The PDK used here is ASAP7 with modified .lib files: the timing, capacitance and power values were changed, while the .lef, .gds and wire RC files are unchanged. All results below are for the modified .lib, and differ from what the original PDK gives.

**src/rtl/imem_loader_pkg.sv**
```systemverilog
// Shared definitions for the instruction-memory loader: FSM states, memory geometry, halt word.
// Ports: none (package only).
// Optional feature: IMEM_LOADER_CHECKSUM_EN adds the CHECK state used for trailing-checksum validation.
package imem_loader_pkg;

  localparam int IMEM_DEPTH = 64;
  localparam int IMEM_AW    = 6;
  localparam logic [31:0] HLT_WORD = 32'hFFFF_FFFF;

  // Highest word address; writing a non-halt word here means the program overflowed.
  localparam logic [IMEM_AW-1:0] LAST_ADDR = IMEM_AW'(IMEM_DEPTH - 1);

`ifdef IMEM_LOADER_CHECKSUM_EN
  typedef enum logic [2:0] {
    ST_IDLE, ST_RECV, ST_WRITE, ST_DONE, ST_ERR, ST_CHECK
  } state_t;
`else
  typedef enum logic [2:0] {
    ST_IDLE, ST_RECV, ST_WRITE, ST_DONE, ST_ERR
  } state_t;
`endif

endpackage

```
**src/rtl/imem_loader_word_assembler.sv**
```systemverilog
// Collects four bytes into a big-endian 32-bit word (first byte ends up in bits 31:24).
// Ports: clk/reset (async active-low), clear, load + byte_in, word out, byte count, full flag.
// Latency: a loaded byte is visible in word/cnt the cycle after load; clear has priority over load.
module word_assembler (
  input  logic        clk,
  input  logic        reset,
  input  logic        clear,
  input  logic        load,
  input  logic [7:0]  byte_in,
  output logic [31:0] word,
  output logic [2:0]  cnt,
  output logic        full
);

  logic [31:0] word_q, word_d;
  logic [2:0]  cnt_q, cnt_d;

  always_comb begin
    word_d = word_q;
    cnt_d  = cnt_q;
    if (clear) begin
      word_d = '0;
      cnt_d  = '0;
    end else if (load) begin
      // Shifting left means the first byte migrates up to the top slot after four loads.
      word_d = {word_q[23:0], byte_in};
      cnt_d  = cnt_q + 3'd1;
    end
  end

  always_ff @(posedge clk or negedge reset) begin
    if (!reset) begin
      word_q <= '0;
      cnt_q  <= '0;
    end else begin
      word_q <= word_d;
      cnt_q  <= cnt_d;
    end
  end

  assign word = word_q;
  assign cnt  = cnt_q;
  assign full = (cnt_q == 3'd4);

endmodule

```
**src/rtl/imem_loader.sv**
```systemverilog
// Loads a byte stream into instruction memory word by word, holding the CPU until a halt word lands.
// Ports: clk, reset (async active-low), in_valid/in_ready/in_data byte stream, imem_we/addr/wdata
//        write port, cpu_hold, sticky done/error, word_count. Macro IMEM_LOADER_CHECKSUM_EN adds checksum.
module imem_loader
  import imem_loader_pkg::*;
(
  input  logic                clk,
  input  logic                reset,
  input  logic                in_valid,
  input  logic [7:0]          in_data,
  output logic                in_ready,
  output logic                imem_we,
  output logic [IMEM_AW-1:0]  imem_addr,
  output logic [31:0]         imem_wdata,
  output logic                cpu_hold,
  output logic                done,
  output logic                error,
  output logic [6:0]          word_count
);

  state_t               state_q, state_d;
  logic [IMEM_AW-1:0]   ptr_q, ptr_d;
  logic [6:0]           wc_q, wc_d;
  logic                 asm_load, asm_clear, asm_full;
  logic [2:0]           asm_cnt;
  logic [31:0]          asm_word;
  logic                 accept;

  word_assembler u_asm (
    .clk     (clk),
    .reset   (reset),
    .clear   (asm_clear),
    .load    (asm_load),
    .byte_in (in_data),
    .word    (asm_word),
    .cnt     (asm_cnt),
    .full    (asm_full)
  );

  assign accept = in_valid && in_ready;

`ifdef IMEM_LOADER_CHECKSUM_EN
  logic [7:0] csum_q, csum_d;
`endif

  always_comb begin
    state_d   = state_q;
    ptr_d     = ptr_q;
    wc_d      = wc_q;
    in_ready  = 1'b0;
    asm_load  = 1'b0;
    asm_clear = 1'b0;
`ifdef IMEM_LOADER_CHECKSUM_EN
    csum_d    = csum_q;
`endif
    case (state_q)
      ST_IDLE, ST_RECV: begin
        in_ready = 1'b1;
        if (accept) begin
          asm_load = 1'b1;
`ifdef IMEM_LOADER_CHECKSUM_EN
          csum_d   = csum_q ^ in_data;
`endif
          // Decide on the byte being accepted so the write lands in the very next cycle.
          state_d  = (asm_cnt == 3'd3) ? ST_WRITE : ST_RECV;
        end
      end
      ST_WRITE: begin
        asm_clear = 1'b1;
        wc_d      = wc_q + 7'd1;
        if (asm_word == HLT_WORD) begin
`ifdef IMEM_LOADER_CHECKSUM_EN
          state_d = ST_CHECK;
`else
          state_d = ST_DONE;
`endif
        end else if (ptr_q == LAST_ADDR) begin
          state_d = ST_ERR;
        end else begin
          ptr_d   = ptr_q + 1'b1;
          state_d = ST_RECV;
        end
      end
`ifdef IMEM_LOADER_CHECKSUM_EN
      ST_CHECK: begin
        in_ready = 1'b1;
        if (accept) begin
          state_d = (in_data == csum_q) ? ST_DONE : ST_ERR;
        end
      end
`endif
      ST_DONE, ST_ERR: ;
      default: state_d = ST_IDLE;
    endcase
  end

  always_ff @(posedge clk or negedge reset) begin
    if (!reset) begin
      state_q <= ST_IDLE;
      ptr_q   <= '0;
      wc_q    <= '0;
`ifdef IMEM_LOADER_CHECKSUM_EN
      csum_q  <= '0;
`endif
    end else begin
      state_q <= state_d;
      ptr_q   <= ptr_d;
      wc_q    <= wc_d;
`ifdef IMEM_LOADER_CHECKSUM_EN
      csum_q  <= csum_d;
`endif
    end
  end

  // full is always set in WRITE; gating on it guarantees a partial word is never strobed.
  assign imem_we    = (state_q == ST_WRITE) && asm_full;
  assign imem_addr  = ptr_q;
  assign imem_wdata = asm_word;
  assign cpu_hold   = (state_q != ST_DONE);
  assign done       = (state_q == ST_DONE);
  assign error      = (state_q == ST_ERR);
  assign word_count = wc_q;

endmodule
```
**config.mk**
```make
export PLATFORM = asap7
export DESIGN_NAME = imem_loader
export DESIGN_NICKNAME = d
export VERILOG_FILES = /design/src/rtl/imem_loader_pkg.sv /design/src/rtl/imem_loader_word_assembler.sv /design/src/rtl/imem_loader.sv
export SDC_FILE = /design/constraint.sdc
export NUM_CORES = 1
export LEC_CHECK = 0
export BUFFER_PORTS_ARGS = -buffer_cell BUFx2_ASAP7_75t_R
export CAP_MARGIN = 20
export CELL_PAD_IN_SITES_DETAIL_PLACEMENT = 0
export CELL_PAD_IN_SITES_GLOBAL_PLACEMENT = 1
export CORE_ASPECT_RATIO = 0.9
export CORE_MARGIN = 1
export CORE_UTILIZATION = 44
export CORNER = TC
export CTS_CLUSTER_DIAMETER = 20
export DETAILED_ROUTE_END_ITERATION = 16
export HOLD_SLACK_MARGIN = 8.0
export PLACE_DENSITY_LB_ADDON = 0.1
export SKIP_LAST_GASP = 1
export SLEW_MARGIN = 10
export SYNTH_ARGS = -nofsm -noshare
export SYNTH_HDL_FRONTEND = slang
export SYNTH_SLANG_ARGS = --single-unit
export TC_NLDM_LIB_FILES = /design/modified/asap7sc7p5t_AO_RVT_TT_nldm_211120.lib /design/modified/asap7sc7p5t_INVBUF_RVT_TT_nldm_220122.lib /design/modified/asap7sc7p5t_OA_RVT_TT_nldm_211120.lib /design/modified/asap7sc7p5t_SIMPLE_RVT_TT_nldm_211120.lib /design/modified/asap7sc7p5t_SEQ_RVT_TT_nldm_220123.lib
```
**constraint.sdc**
```tcl
# times in ps, capacitances in fF
create_clock -name clk -period 530 [get_ports clk]
set_input_delay 26.5 -clock clk [delete_from_list [all_inputs] [get_ports clk]]
set_output_delay 26.5 -clock clk [all_outputs]
set_load 1 [all_outputs]
```
**asap7_excerpts/config.mk**
```make
# Some lines of asap7/config.mk
# A value set with ?= is a default, which the design's own settings replace.
export DONT_USE_CELLS          = *x1p*_ASAP7* *xp*_ASAP7*
export DONT_USE_CELLS          += SDF* ICG*
export IO_PLACER_H             ?= M4
export IO_PLACER_V             ?= M5
export MIN_ROUTING_LAYER       ?= M2
export MIN_CLK_ROUTING_LAYER   ?= M4
export MAX_ROUTING_LAYER       ?= M7
```
**asap7_excerpts/tech.lef**
```lef
# Some lines of asap7/lef/asap7_tech_1x_201209.lef
LAYER M2
  TYPE ROUTING ;
  DIRECTION HORIZONTAL ;
  WIDTH 0.018 ;
  PITCH 0.045 0.036 ;
END M2
LAYER M3
  TYPE ROUTING ;
  DIRECTION VERTICAL ;
  PITCH 0.036 ;
  WIDTH 0.018 ;
END M3
LAYER M4
  TYPE ROUTING ;
  DIRECTION HORIZONTAL ;
  PITCH 0.048 ;
  WIDTH 0.024 ;
END M4
LAYER M5
  TYPE ROUTING ;
  DIRECTION VERTICAL ;
  PITCH 0.048 ;
  WIDTH 0.024 ;
END M5
LAYER M6
  TYPE ROUTING ;
  DIRECTION HORIZONTAL ;
  PITCH 0.064 ;
  WIDTH 0.032 ;
END M6
LAYER M7
  TYPE ROUTING ;
  DIRECTION VERTICAL ;
  PITCH 0.064 ;
  WIDTH 0.032 ;
  TYPE ROUTING ;
  DIRECTION VERTICAL ;
END M7
# Some lines of asap7/lef/asap7sc7p5t_28_R_1x_220121a.lef
SITE asap7sc7p5t
  CLASS CORE ;
  SIZE 0.054 BY 0.270 ;
END asap7sc7p5t
```
**asap7_excerpts/setRC.tcl**
```tcl
# Some lines of asap7/setRC.tcl
# Resistance in kohm and capacitance in fF, per um of wire. Final timing uses extracted values instead.
set_layer_rc -layer M2 -resistance 4.62311E-02 -capacitance 1.84542E-01
set_layer_rc -layer M3 -resistance 3.63251E-02 -capacitance 1.53955E-01
set_layer_rc -layer M4 -resistance 2.03083E-02 -capacitance 1.89434E-01
set_layer_rc -layer M5 -resistance 1.93005E-02 -capacitance 1.71593E-01
set_layer_rc -layer M6 -resistance 1.18619E-02 -capacitance 1.76146E-01
set_layer_rc -layer M7 -resistance 1.25311E-02 -capacitance 1.47030E-01
set_wire_rc -signal -resistance 3.23151E-02 -capacitance 1.73323E-01
set_wire_rc -clock -resistance 5.13971E-02 -capacitance 1.44549E-01
```
**asap7_excerpts/modified/cells.lib**
```liberty
/* modified .lib: these are not the original PDK's values */
/* An excerpt, not the whole library; the values are the modified ones that the flow read. It holds,
   for a selection of cell families, the type with the most instances after synthesis of run 1. It
   also covers part of the worst setup path after synthesis of run 1. Delay tables are given for
   some arcs of that path, cut to the rows and columns near its slews and loads. Further tables are
   examples, with their first few index points only. Units and nominal conditions, the same in each
   file, are given once. Other cells, attributes and tables are omitted. */
/* /design/modified/asap7sc7p5t_AO_RVT_TT_nldm_211120.lib (modified) */
library (asap7sc7p5t_AO_RVT_TT_nldm_211120) {
  delay_model : table_lookup;
  capacitive_load_unit (1,ff);
  leakage_power_unit : "1pW";
  time_unit : "1ps";
  voltage_unit : "1V";
  input_threshold_pct_fall : 50;
  input_threshold_pct_rise : 50;
  nom_voltage : 0.7;
  output_threshold_pct_fall : 50;
  output_threshold_pct_rise : 50;
  slew_lower_threshold_pct_fall : 10;
  slew_lower_threshold_pct_rise : 10;
  slew_upper_threshold_pct_fall : 90;
  slew_upper_threshold_pct_rise : 90;
  lu_table_template (delay_template_7x7_x1) {
    variable_1 : input_net_transition;
    variable_2 : total_output_net_capacitance;
  }
  cell (AO32x1_ASAP7_75t_R) {
    area : 0.11664;
    leakage_power () {
      value : 89.211;
    }
    pin (Y) {
      direction : output;
      function : "(A1 * A2 * A3) + (B1 * B2)";
      timing () {
        related_pin : "A1";
        timing_sense : positive_unate;
        timing_type : combinational;
        cell_rise (delay_template_7x7_x1) {
          index_1 ("5, 10, 20");
          index_2 ("0.72, 1.44, 2.88");
          values ( \
            "24.8069, 28.9213, 36.1298", \
            "26.2567, 30.4312, 37.6371", \
            "29.6962, 33.8596, 41.065" \
          );
        }
      }
    }
    pin (A1) {
      direction : input;
      capacitance : 0.487327;
    }
    pin (A2) {
      direction : input;
      capacitance : 0.404366;
    }
    pin (A3) {
      direction : input;
      capacitance : 0.451367;
    }
    pin (B1) {
      direction : input;
      capacitance : 0.429759;
    }
    pin (B2) {
      direction : input;
      capacitance : 0.389099;
    }
  }
}
/* /design/modified/asap7sc7p5t_INVBUF_RVT_TT_nldm_220122.lib (modified) */
library (asap7sc7p5t_INVBUF_RVT_TT_nldm_211120) {
  lu_table_template (delay_template_7x7_x1) {
    variable_1 : input_net_transition;
    variable_2 : total_output_net_capacitance;
  }
  power_lut_template (power_template_7x7_x1) {
    variable_1 : input_transition_time;
    variable_2 : total_output_net_capacitance;
  }
  cell (BUFx2_ASAP7_75t_R) {
    area : 0.0729;
    leakage_power () {
      value : 135.062;
    }
    pin (Y) {
      direction : output;
      function : "A";
      timing () {
        related_pin : "A";
        timing_sense : positive_unate;
        timing_type : combinational;
        cell_rise (delay_template_7x7_x1) {
          index_1 ("5, 10");
          index_2 ("1.44, 2.88");
          values ( \
            "20.9097, 25.0035", \
            "23.1046, 27.1124" \
          );
        }
      }
    }
    pin (A) {
      direction : input;
      capacitance : 0.587707;
    }
  }
  cell (INVx1_ASAP7_75t_R) {
    area : 0.04374;
    leakage_power () {
      value : 42.4618;
    }
    pin (Y) {
      direction : output;
      function : "!A";
      timing () {
        related_pin : "A";
        timing_sense : negative_unate;
        timing_type : combinational;
        cell_rise (delay_template_7x7_x1) {
          index_1 ("5, 10, 20");
          index_2 ("0.72, 1.44");
          values ( \
            "7.39065, 10.5301", \
            "9.30832, 12.429", \
            "12.4047, 16.3374" \
          );
        }
      }
      internal_power () {
        related_pin : "A";
        rise_power (power_template_7x7_x1) {
          index_1 ("5, 10, 20");
          index_2 ("0.72, 1.44");
          values ( \
            "0.14346, 0.147213", \
            "0.13716, 0.140701", \
            "0.134951, 0.137189" \
          );
        }
      }
    }
    pin (A) {
      direction : input;
      capacitance : 0.619928;
    }
  }
}
/* /design/modified/asap7sc7p5t_OA_RVT_TT_nldm_211120.lib (modified) */
library (asap7sc7p5t_OA_RVT_TT_nldm_211120) {
  lu_table_template (delay_template_7x7_x1) {
    variable_1 : input_net_transition;
    variable_2 : total_output_net_capacitance;
  }
  power_lut_template (power_template_7x7_x1) {
    variable_1 : input_transition_time;
    variable_2 : total_output_net_capacitance;
  }
  cell (OA211x2_ASAP7_75t_R) {
    area : 0.11664;
    leakage_power () {
      value : 171.122;
    }
    pin (Y) {
      direction : output;
      function : "(A1 * B * C) + (A2 * B * C)";
      internal_power () {
        related_pin : "C";
        when : "(!A1 * A2 * B)";
        rise_power (power_template_7x7_x1) {
          index_1 ("5, 10, 20");
          index_2 ("1.44, 2.88");
          values ( \
            "0.142312, 0.146986", \
            "0.140821, 0.145601", \
            "0.13976, 0.144173" \
          );
        }
      }
    }
    pin (A1) {
      direction : input;
      capacitance : 0.663805;
    }
    pin (A2) {
      direction : input;
      capacitance : 0.702995;
    }
    pin (B) {
      direction : input;
      capacitance : 0.535584;
    }
    pin (C) {
      direction : input;
      capacitance : 0.550057;
    }
  }
  cell (OA21x2_ASAP7_75t_R) {
    area : 0.10206;
    pin (Y) {
      direction : output;
      function : "(A1 * B) + (A2 * B)";
      timing () {
        related_pin : "A1";
        timing_sense : positive_unate;
        timing_type : combinational;
        cell_rise (delay_template_7x7_x1) {
          index_1 ("20, 40, 80");
          index_2 ("1.44, 2.88");
          values ( \
            "47.8277, 54.5238", \
            "58.1283, 64.9692", \
            "72.3198, 79.3447" \
          );
        }
      }
    }
    pin (A1) {
      direction : input;
      capacitance : 0.75437;
    }
    pin (A2) {
      direction : input;
      capacitance : 0.795452;
    }
    pin (B) {
      direction : input;
      capacitance : 0.778809;
    }
  }
}
/* /design/modified/asap7sc7p5t_SIMPLE_RVT_TT_nldm_211120.lib (modified) */
library (asap7sc7p5t_SIMPLE_RVT_TT_nldm_211120) {
  lu_table_template (delay_template_7x7_x1) {
    variable_1 : input_net_transition;
    variable_2 : total_output_net_capacitance;
  }
  cell (AND3x1_ASAP7_75t_R) {
    area : 0.08748;
    leakage_power () {
      value : 92.6992;
    }
    pin (Y) {
      direction : output;
      function : "(A * B * C)";
      timing () {
        related_pin : "A";
        timing_sense : positive_unate;
        timing_type : combinational;
        cell_rise (delay_template_7x7_x1) {
          index_1 ("5, 10, 20");
          index_2 ("0.72, 1.44, 2.88");
          values ( \
            "34.388, 40.3264, 50.4821", \
            "36.4224, 42.4351, 52.4741", \
            "40.9222, 46.762, 56.8999" \
          );
        }
      }
    }
    pin (A) {
      direction : input;
      capacitance : 0.695911;
    }
    pin (B) {
      direction : input;
      capacitance : 0.652558;
    }
    pin (C) {
      direction : input;
      capacitance : 0.651702;
    }
  }
  cell (NAND2x1_ASAP7_75t_R) {
    area : 0.08748;
    leakage_power () {
      value : 93.9726;
    }
    pin (Y) {
      direction : output;
      function : "(!A) + (!B)";
      timing () {
        related_pin : "A";
        timing_sense : negative_unate;
        timing_type : combinational;
        cell_rise (delay_template_7x7_x1) {
          index_1 ("5, 10, 20");
          index_2 ("0.72, 1.44, 2.88");
          values ( \
            "10.896, 14.0084, 20.0789", \
            "12.6971, 15.9117, 21.962", \
            "16.5382, 19.6922, 25.8175" \
          );
        }
      }
    }
    pin (A) {
      direction : input;
      capacitance : 0.901067;
    }
    pin (B) {
      direction : input;
      capacitance : 0.901201;
    }
  }
  cell (NOR2x1_ASAP7_75t_R) {
    area : 0.08748;
    leakage_power () {
      value : 111.605;
    }
    pin (Y) {
      direction : output;
      function : "(!A * !B)";
      timing () {
        related_pin : "B";
        timing_sense : negative_unate;
        timing_type : combinational;
        cell_rise (delay_template_7x7_x1) {
          index_1 ("20, 40, 80");
          index_2 ("1.44, 2.88");
          values ( \
            "20.5728, 28.1099", \
            "26.5381, 36.2188", \
            "34.2654, 47.191" \
          );
        }
      }
    }
    pin (A) {
      direction : input;
      capacitance : 1.29175;
    }
    pin (B) {
      direction : input;
      capacitance : 1.31216;
    }
  }
  cell (OR3x1_ASAP7_75t_R) {
    area : 0.08748;
    pin (Y) {
      direction : output;
      function : "(A) + (B) + (C)";
      timing () {
        related_pin : "A";
        timing_sense : positive_unate;
        timing_type : combinational;
        cell_fall (delay_template_7x7_x1) {
          index_1 ("10, 20");
          index_2 ("0.72, 1.44, 2.88");
          values ( \
            "27.5892, 31.2927, 37.3914", \
            "30.5456, 34.2402, 40.3314" \
          );
        }
      }
    }
    pin (A) {
      direction : input;
      capacitance : 0.768962;
    }
    pin (B) {
      direction : input;
      capacitance : 0.718981;
    }
    pin (C) {
      direction : input;
      capacitance : 0.719352;
    }
  }
  cell (OR4x1_ASAP7_75t_R) {
    area : 0.10206;
    leakage_power () {
      value : 127.911;
    }
    pin (Y) {
      direction : output;
      function : "(A) + (B) + (C) + (D)";
    }
    pin (A) {
      direction : input;
      capacitance : 0.775028;
    }
    pin (B) {
      direction : input;
      capacitance : 0.717411;
    }
    pin (C) {
      direction : input;
      capacitance : 0.71211;
    }
    pin (D) {
      direction : input;
      capacitance : 0.737402;
    }
  }
  cell (OR5x1_ASAP7_75t_R) {
    area : 0.11664;
    pin (Y) {
      direction : output;
      function : "(A) + (B) + (C) + (D) + (E)";
      timing () {
        related_pin : "E";
        timing_sense : positive_unate;
        timing_type : combinational;
        cell_fall (delay_template_7x7_x1) {
          index_1 ("5, 10, 20, 40");
          index_2 ("0.72, 1.44, 2.88");
          values ( \
            "46.791, 51.4854, 58.9467", \
            "47.926, 52.5825, 60.087", \
            "49.8672, 54.5291, 62.0274", \
            "53.1948, 57.8708, 65.3584" \
          );
        }
      }
    }
    pin (A) {
      direction : input;
      capacitance : 0.671659;
    }
    pin (B) {
      direction : input;
      capacitance : 0.610567;
    }
    pin (C) {
      direction : input;
      capacitance : 0.608408;
    }
    pin (D) {
      direction : input;
      capacitance : 0.609227;
    }
    pin (E) {
      direction : input;
      capacitance : 0.657727;
    }
  }
  cell (TIEHIx1_ASAP7_75t_R) {
    area : 0.04374;
    leakage_power () {
      value : 0.762845;
    }
    pin (H) {
      direction : output;
      function : "1";
    }
  }
  cell (XNOR2x2_ASAP7_75t_R) {
    area : 0.16038;
    leakage_power () {
      value : 201.056;
    }
    pin (Y) {
      direction : output;
      function : "(A * B) + (!A * !B)";
      timing () {
        related_pin : "A";
        timing_sense : positive_unate;
        timing_type : combinational;
        when : "B";
        cell_rise (delay_template_7x7_x1) {
          index_1 ("5, 10, 20");
          index_2 ("1.44, 2.88, 5.76");
          values ( \
            "22.5675, 26.3761, 32.9167", \
            "23.7574, 27.5655, 34.1074", \
            "26.0743, 29.8697, 36.3873" \
          );
        }
      }
    }
    pin (A) {
      direction : input;
      capacitance : 1.29363;
    }
    pin (B) {
      direction : input;
      capacitance : 1.25066;
    }
  }
}
/* /design/modified/asap7sc7p5t_SEQ_RVT_TT_nldm_220123.lib (modified) */
library (asap7sc7p5t_SEQ_RVT_TT_nldm_220123) {
  lu_table_template (delay_template_7x7) {
    variable_1 : input_net_transition;
    variable_2 : total_output_net_capacitance;
  }
  power_lut_template (passive_power_template_7x1) {
    variable_1 : input_transition_time;
  }
  cell (DFFASRHQNx1_ASAP7_75t_R) {
    area : 0.37908;
    leakage_power () {
      value : 337.609;
    }
    pin (QN) {
      direction : output;
      function : "IQN";
      timing () {
        related_pin : "CLK";
        timing_sense : non_unate;
        timing_type : rising_edge;
        cell_fall (delay_template_7x7) {
          index_1 ("5, 10");
          index_2 ("1.44, 2.88");
          values ( \
            "93.0128, 107.546", \
            "95.7726, 110.313" \
          );
        }
      }
    }
    pin (CLK) {
      direction : input;
      capacitance : 0.472157;
      internal_power () {
        when : "(!D * !RESETN * !SETN * !QN)";
        rise_power (passive_power_template_7x1) {
          index_1 ("5, 10, 20");
          values ( \
            "0.20026, 0.198081, 0.194421" \
          );
        }
      }
    }
    pin (D) {
      direction : input;
      capacitance : 0.572913;
    }
    pin (RESETN) {
      direction : input;
      capacitance : 0.754586;
    }
    pin (SETN) {
      direction : input;
      capacitance : 1.10104;
    }
    ff (IQN,IQNN) {
      clear : "!SETN";
      clocked_on : "CLK";
      next_state : "!D";
      preset : "!RESETN";
    }
  }
}
```
Results with the modified .lib:
## The excerpt's cells in the synthesized netlist of run 1

Cells by type:

| cell | count | total area (µm²) |
|---|---|---|
| INVx1 | 53 | 2.318 |
| DFFASRHQNx1 | 51 | 19.333 |
| OA211x2 | 24 | 2.799 |
| NAND2x1 | 20 | 1.750 |
| BUFx2 | 16 | 1.166 |
| XNOR2x2 | 9 | 1.443 |
| OR4x1 | 9 | 0.919 |
| AO32x1 | 8 | 0.933 |
| AND3x1 | 5 | 0.437 |
| NOR2x1 | 5 | 0.437 |
| OR3x1 | 5 | 0.437 |
| OA21x2 | 4 | 0.408 |
| OR5x1 | 2 | 0.233 |
| TIEHIx1 | 1 | 0.044 |
| types not in the excerpt (14) | 34 | 3.339 |
| total | 246 | 35.998 |

## Cell delays on the worst setup path before layout of run 1

OpenSTA, ideal clock, no wires.

- Path kind: register to register
- Launch clock arrival: 0.0 ps

Arcs:

| cell | pins | edges | input transition (ps) | load (fF) | cell delay (ps) |
|---|---|---|---|---|---|
| DFFASRHQNx1 | CLK->QN | rise->fall | 0.0 | 2.20 | 97.9 |
| OR4x1 | C->Y | fall->fall | 53.2 | 0.66 | 45.9 |
| OR5x1 | E->Y | fall->fall | 14.7 | 0.77 | 49.1 |
| OR3x1 | A->Y | fall->fall | 17.5 | 0.74 | 29.9 |
| OR4x2 | D->Y | fall->fall | 12.4 | 5.04 | 58.9 |
| NOR2x1 | B->Y | fall->rise | 31.0 | 1.45 | 23.9 |
| OA21x2 | A1->Y | rise->rise | 29.5 | 0.57 | 48.6 |

- Arrival: 354.3 ps
- Required time: 489.4 ps
- Slack: 135.2 ps

Results with the modified .lib:
==> results of run 1 <==
worst max-delay path, delay by kind of cell, from the launching register on:
family	cells	cell delay (ps)
compound gates	2	66
buf+inv	1	32
flops	1	160
simple gates	3	178
power by group:
part           switching, W  internal [W]
Combinational      0.000106      0.000119
Clock             0.0000389     0.0000137
Sequential        0.0000467      0.000130
cell families after synthesis:
logic type      Yosys count  synth area share
xor+xnor                 10           0.04496
other cells               1          0.001215
flops                    51            0.5371
compound gates           46            0.1418
buf+inv                  73            0.1057
simple gates             65            0.1693
sequential cells by signal, indices dropped and copies added, names as in the netlist:
signal,flops
u_asm.word,32
word_count,7
state_q,3
imem_addr,6
u_asm.cnt,3
metal layers:
metal | track usage | wire [um] | share of wire
M7 | 0 | 0 | 0
M6 | 0 | 0 | 0
M5 | 0.02529 | 35 | 0.050
M4 | 0.02217 | 57 | 0.081
M3 | 0.1293 | 317 | 0.45
M2 | 0.1682 | 292 | 0.42
final timing paths:
path	from	end	slack, ps	cells past startpoint
setup / recovery	state_q[2]	u_asm.cnt[1]	63	6
hold / removal	in_valid	state_q[0]	13	4
setup reg to reg	state_q[2]	u_asm.cnt[1]	63	6
hold reg to reg	u_asm.cnt[2]	u_asm.cnt[2]	95	2
max in group asynchronous	reset	u_asm.word[13]	442	5
min in group asynchronous	reset	imem_addr[1]	24	5
through the flow:
step / std cells / util / total power [W] / hold slack, ps
3_3_place_gp: 402 / 0.5431 / 0.0004041 / 64.86
4_1_cts: 422 / 0.5616 / 0.0004573 / 8.466
3_5_place_dp: 402 / 0.5431 / 0.0004049 / 64.53
6_report: 430 / 0.5689 / 0.0004549 / 13.49
5_1_grt: 430 / 0.5689 / 0.0004758 / 8.820
2_1_floorplan: 296 / - / 0.0003420 / -7.360
area by class of cell:
cell class,count,share of cell area
flip-flops and latches,51,0.4272
multi-input cells,121,0.2832
repair buffers,83,0.1347
inverters,54,0.05251
tie cells,51,0.04929
well taps,62,0.03995
clock buffers,5,0.008054
clock inverters,3,0.005155
cell usage in the layout (no fill, tap or decap), types with 2 or more instances in the layout:
cell,n
AND3x1,5
AO21x1,7
OR5x1,2
BUFx2,85
OA211x2,24
OR2x2,9
OR3x1,5
NOR2x1,5
OAI21x1,3
OA21x2,4
AO32x1,8
BUFx3,3
INVx3,2
AND2x2,2
OR4x1,9
TIEHIx1,51
OR4x2,2
INVx1,53
XNOR2x2,9
DFFASRHQNx1,51
NAND2x1,20
what timing repair did:
action	CTS	global route
endpoints found under the setup margin	0	0
endpoints found under the hold margin	68	9
setup buffers	0	0
hold buffers	12	8
==> flow_metrics.env, run 1 <==
export IMPL_status="finished, final reports clean"
export IMPL_max_clock_path_buffers=2
export IMPL_die_area_um2=122.0
export IMPL_path_cells="AND2x4 > NAND2x1 > NAND2x1 > INVx2 > AO21x1 > OA21x2"
export IMPL_worstMarginPinSlew_ps=192.4
export IMPL_synth_most_common_cell="INVx1"
export IMPL_drtIter0Drc=77
export IMPL_fin_skew_ps=9.658
export IMPL_grt_pass1_wl_um=1106
export IMPL_synthCells=246
export IMPL_fp_row_count=31
export IMPL_synth_seq_area_share=0.5371
export IMPL_cts_sinks=51
export IMPL_clkLatencyLatePin_ps=75
export IMPL_post_place_ws_ps=74.88
export IMPL_critPathMaxFanout=11
export IMPL_routed_wl_um=703
export IMPL_crit_top_cell="NAND2x1"
export IMPL_start_util=0.4525
export IMPL_fin_area_um2=45.26
export IMPL_cts_root_buf="BUFx2"
export IMPL_io_pins=61
export IMPL_worst_path_max_delay_cell="DFFASRHQNx1"
export IMPL_syn_avg_cell_area_um2=0.1463
export IMPL_grt_pass1_vias=2291
export IMPL_drive_gt1_frac=0.3967
export IMPL_synth_common_cells="53 x INVx1, 51 x DFFASRHQNx1, 24 x OA211x2, 20 x NAND2x1, 16 x BUFx2"
export IMPL_fin_setup_tns_ps=0
export IMPL_htreeDepth=2
export IMPL_die_width_um=11.53
export IMPL_cts_tree="built"
export IMPL_syn2layout_area_growth_pct=25.72
export IMPL_final_period_utilization=0.8807
export IMPL_dr_total_vias=2601
export IMPL_rsz0062_at_grt="false"
export IMPL_ir_drop_mv=2.889
export IMPL_grt_ovfl_total=0
export IMPL_first_pass_iters=4
export IMPL_maxSlewViolCount=0
export IMPL_hpwl_um=500.2
export IMPL_yosys_area_top_type="DFFASRHQNx1"
export IMPL_fin_nets=378
export IMPL_start_kind="flip-flop"
export IMPL_path_class="flip-flop to flip-flop"
export IMPL_hold_viol=0
export IMPL_multi_input_area_um2=12.82
export IMPL_cts_resized=0
export IMPL_async_flop_share=1.000
export IMPL_register_area_um2=19.33
export IMPL_drv_cap=0
export IMPL_critPathMaxStageDelay_ps=160
export IMPL_fmax_mhz=2142
export IMPL_fp_dieH_um=10.58
export IMPL_gp_congestion=0.5303
export IMPL_grt_max_degree=52
export IMPL_antenna_left=0
export IMPL_syn_area_um2=36.00
export IMPL_synthFlopType="DFFASRHQNx1"
export IMPL_synth_cell_types=28
export IMPL_crit_arrival_ps=514
export IMPL_nFillCells=466
export IMPL_synth_top_area_frac=0.5371
export IMPL_grt_usage=0.07010
export IMPL_slew_headroom=0.3986
export IMPL_min_path_type="input port to flip-flop"
export IMPL_wl_per_cell_um=1.635
export IMPL_routed_via_density=6.049
export IMPL_setup_ws_ps=63.24
export IMPL_synth_seq_cells=51
export IMPL_synthTopCellsByArea="DFFASRHQNx1 54%, OA211x2 7.8%, INVx1 6.4%, NAND2x1 4.9%, XNOR2x2 4.0%"
export IMPL_cellPowerDensity_nw_per_um2=10050
export IMPL_p_leak_nw=31.17
export IMPL_core_um2=79.55
export IMPL_drc=0
export IMPL_clk_pin_slew_ps=61
export IMPL_io_buffers=60
export IMPL_end_kind="flip-flop"
export IMPL_critPathRequiredTime_ps=577
export IMPL_antenna_cells_inserted=0
export IMPL_yosysWarnings=1
export IMPL_placed_cell_area_um2=43.20
export IMPL_finalCriticalPeriod_ps=466.8
export IMPL_setup_viol=0
export IMPL_cts_buffers=5
Power figures use the tool's default switching activity.
==> inputs of run 2 (changes only) <==
--- a/config.mk
+++ b/config.mk
@@ -17,6 +17,7 @@
 export DETAILED_ROUTE_END_ITERATION = 16
 export HOLD_SLACK_MARGIN = 8.0
 export PLACE_DENSITY_LB_ADDON = 0.1
+export REMOVE_ABC_BUFFERS = 1
 export SKIP_LAST_GASP = 1
 export SLEW_MARGIN = 10
 export SYNTH_ARGS = -nofsm -noshare
Results with the modified .lib:
==> flow_metrics.env, run 2 (same netlist as run 1, synthesis figures left out) <==
export IMPL_p_leak_nw=31.53
export IMPL_htreeDepth=2
export IMPL_path_buf_inv=1
export IMPL_grt_pass1_wl_um=1130
export IMPL_grt_pass1_vias=2327
export IMPL_max_clock_path_buffers=2
export IMPL_critPathRequiredTime_ps=574
export IMPL_routed_wl_um=691
export IMPL_grt_ovfl_total=0
export IMPL_drive_gt1_frac=0.3901
export IMPL_first_pass_iters=3
export IMPL_end_kind="flip-flop"
export IMPL_cts_root_buf="BUFx2"
export IMPL_grt_max_degree=52
export IMPL_maxSlewViolCount=0
export IMPL_largest_reg_flops=32
export IMPL_die_area_um2=122.0
export IMPL_nFillCells=473
export IMPL_drc=0
export IMPL_power_frac_seq=0.380
export IMPL_placed_cell_area_um2=43.35
export IMPL_cellPowerDensity_nw_per_um2=10280
export IMPL_drv_cap=0
export IMPL_clk_pin_slew_ps=55
export IMPL_path_class="flip-flop to flip-flop"
export IMPL_routed_via_density=5.960
export IMPL_crit_top_cell="NAND2x1"
export IMPL_fin_area_um2=45.26
export IMPL_fin_skew_ps=7.739
export IMPL_dr_total_vias=2539
export IMPL_critPathMaxStageDelay_ps=158
export IMPL_critical_path_top_delay_family="simple AND/OR/NAND/NOR gates"
export IMPL_worstMarginPinSlew_ps=195.7
export IMPL_setup_ws_ps=68.45
export IMPL_slew_headroom=0.3885
export IMPL_rsz0062_at_grt="false"
export IMPL_drtIter0Drc=56
export IMPL_path_cells="AND2x4 > NAND2x1 > NAND2x1 > INVx2 > AO21x1 > OA21x2"
export IMPL_ir_drop_mv=2.354
export IMPL_min_path_type="input port to asynchronous set/reset pin"
export IMPL_status="finished, final reports clean"
export IMPL_r2r_setup_slack_ps=68
export IMPL_start_util=0.4525
export IMPL_hold_viol=0
export IMPL_antenna_cells_inserted=0
export IMPL_pwr_share_clk=0.135
export IMPL_register_area_um2=19.33
export IMPL_final_period_utilization=0.8709
export IMPL_finalCriticalPeriod_ps=461.6
export IMPL_gp_congestion=0.5276
export IMPL_die_width_um=11.53
export IMPL_cts_buffers=5
export IMPL_multi_input_area_um2=12.82
export IMPL_clkLatencyLatePin_ps=73
export IMPL_crit_arrival_ps=506
export IMPL_fp_row_count=31
export IMPL_power_switching_share=0.4056
export IMPL_setup_viol=0
export IMPL_worst_path_max_delay_cell="DFFASRHQNx1"
export IMPL_antenna_left=0
export IMPL_io_pins=61
export IMPL_io_buffers=60
export IMPL_cts_resized=0
export IMPL_cts_sinks=51
export IMPL_start_kind="flip-flop"
export IMPL_syn2layout_area_growth_pct=25.72
export IMPL_fin_nets=374
export IMPL_fmax_mhz=2167
export IMPL_power_w=0.0004652
export IMPL_pwr_share_comb=0.484
export IMPL_core_um2=79.55
export IMPL_grt_usage=0.07176
export IMPL_p_switching_w=0.0001887
export IMPL_post_place_ws_ps=75.19
export IMPL_power_internal_w=0.0002765
export IMPL_layout_common_cells="80 x BUFx2, 53 x INVx1, 51 x DFFASRHQNx1, 51 x TIEHIx1, 24 x OA211x2"
export IMPL_critPathMaxFanout=11
export IMPL_hpwl_um=506
export IMPL_layout_commonest_cell="BUFx2"
export IMPL_cts_tree="built"
export IMPL_wl_per_cell_um=1.622
export IMPL_fp_dieH_um=10.58
## run 2: cell types whose count changed in the layout (fill, tap and decap cells not counted), sizes merged
| cell | delta |
|---|---|
| BUF | -2 |
| INV | -2 |
## run 2: per-stage QoR
step / hold slack [ps] / setup TNS [ps] / cells / util
after floorplan: -7.360 / -1156 / 277 / -
after global placement: 64.48 / 0 / 403 / 0.5449
after detailed placement: 65.51 / 0 / 403 / 0.5449
final: 6.925 / 0 / 426 / 0.5689
after global routing: 8.106 / 0 / 426 / 0.5689
after CTS: 11.06 / 0 / 423 / 0.5662
## run 2: tightest hold or removal path: cells and delay by family
| family | cells | cell delay [ps] |
|---|---|---|
| buffers and inverters | 4 | 131 |
## run 2: final timing paths
kind                              start        endpoint  depth (start not counted)
max                          state_q[2]    u_asm.cnt[1]                          6
min                               reset    imem_addr[1]                          4
max reg2reg                  state_q[2]    u_asm.cnt[1]                          6
min reg2reg                u_asm.cnt[2]    u_asm.cnt[2]                          2
max in group asynchronous         reset  u_asm.word[11]                          4
min in group clk             in_data[0]   u_asm.word[0]                          3
## run 2: power groups by stage
stage	Clock, W	Combinational (W)	Sequential, W
after detailed placement	0	0.000226	0.000180
after global placement	0	0.000224	0.000181
final	0.0000630	0.000225	0.000177
after global routing	0.0000675	0.000240	0.000181
after floorplan	0	0.000153	0.000174
after CTS	0.0000641	0.000228	0.000177
## run 2: layer usage
layer | global-route usage | wire length [um]
M6 | 0 | 0
M2 | 0.1781 | 282
M5 | 0.02078 | 24
M3 | 0.1262 | 310
M4 | 0.02902 | 75
M7 | 0 | 0
## run 2: cell type report
class | count | area share
tap | 62 | 0.03995
clock buffer | 7 | 0.01643
inverter | 54 | 0.05251
sequential | 51 | 0.4272
multi-input combinational | 121 | 0.2832
timing repair buffer | 79 | 0.1298
tie | 51 | 0.04929
clock inverter | 1 | 0.001611
## run 2: repair_timing
| item | in CTS | in global routing |
|---|---|---|
| hold buffers | 12 | 3 |
| setup buffers | 0 | 0 |
| endpoints found under the hold margin | 67 | 3 |
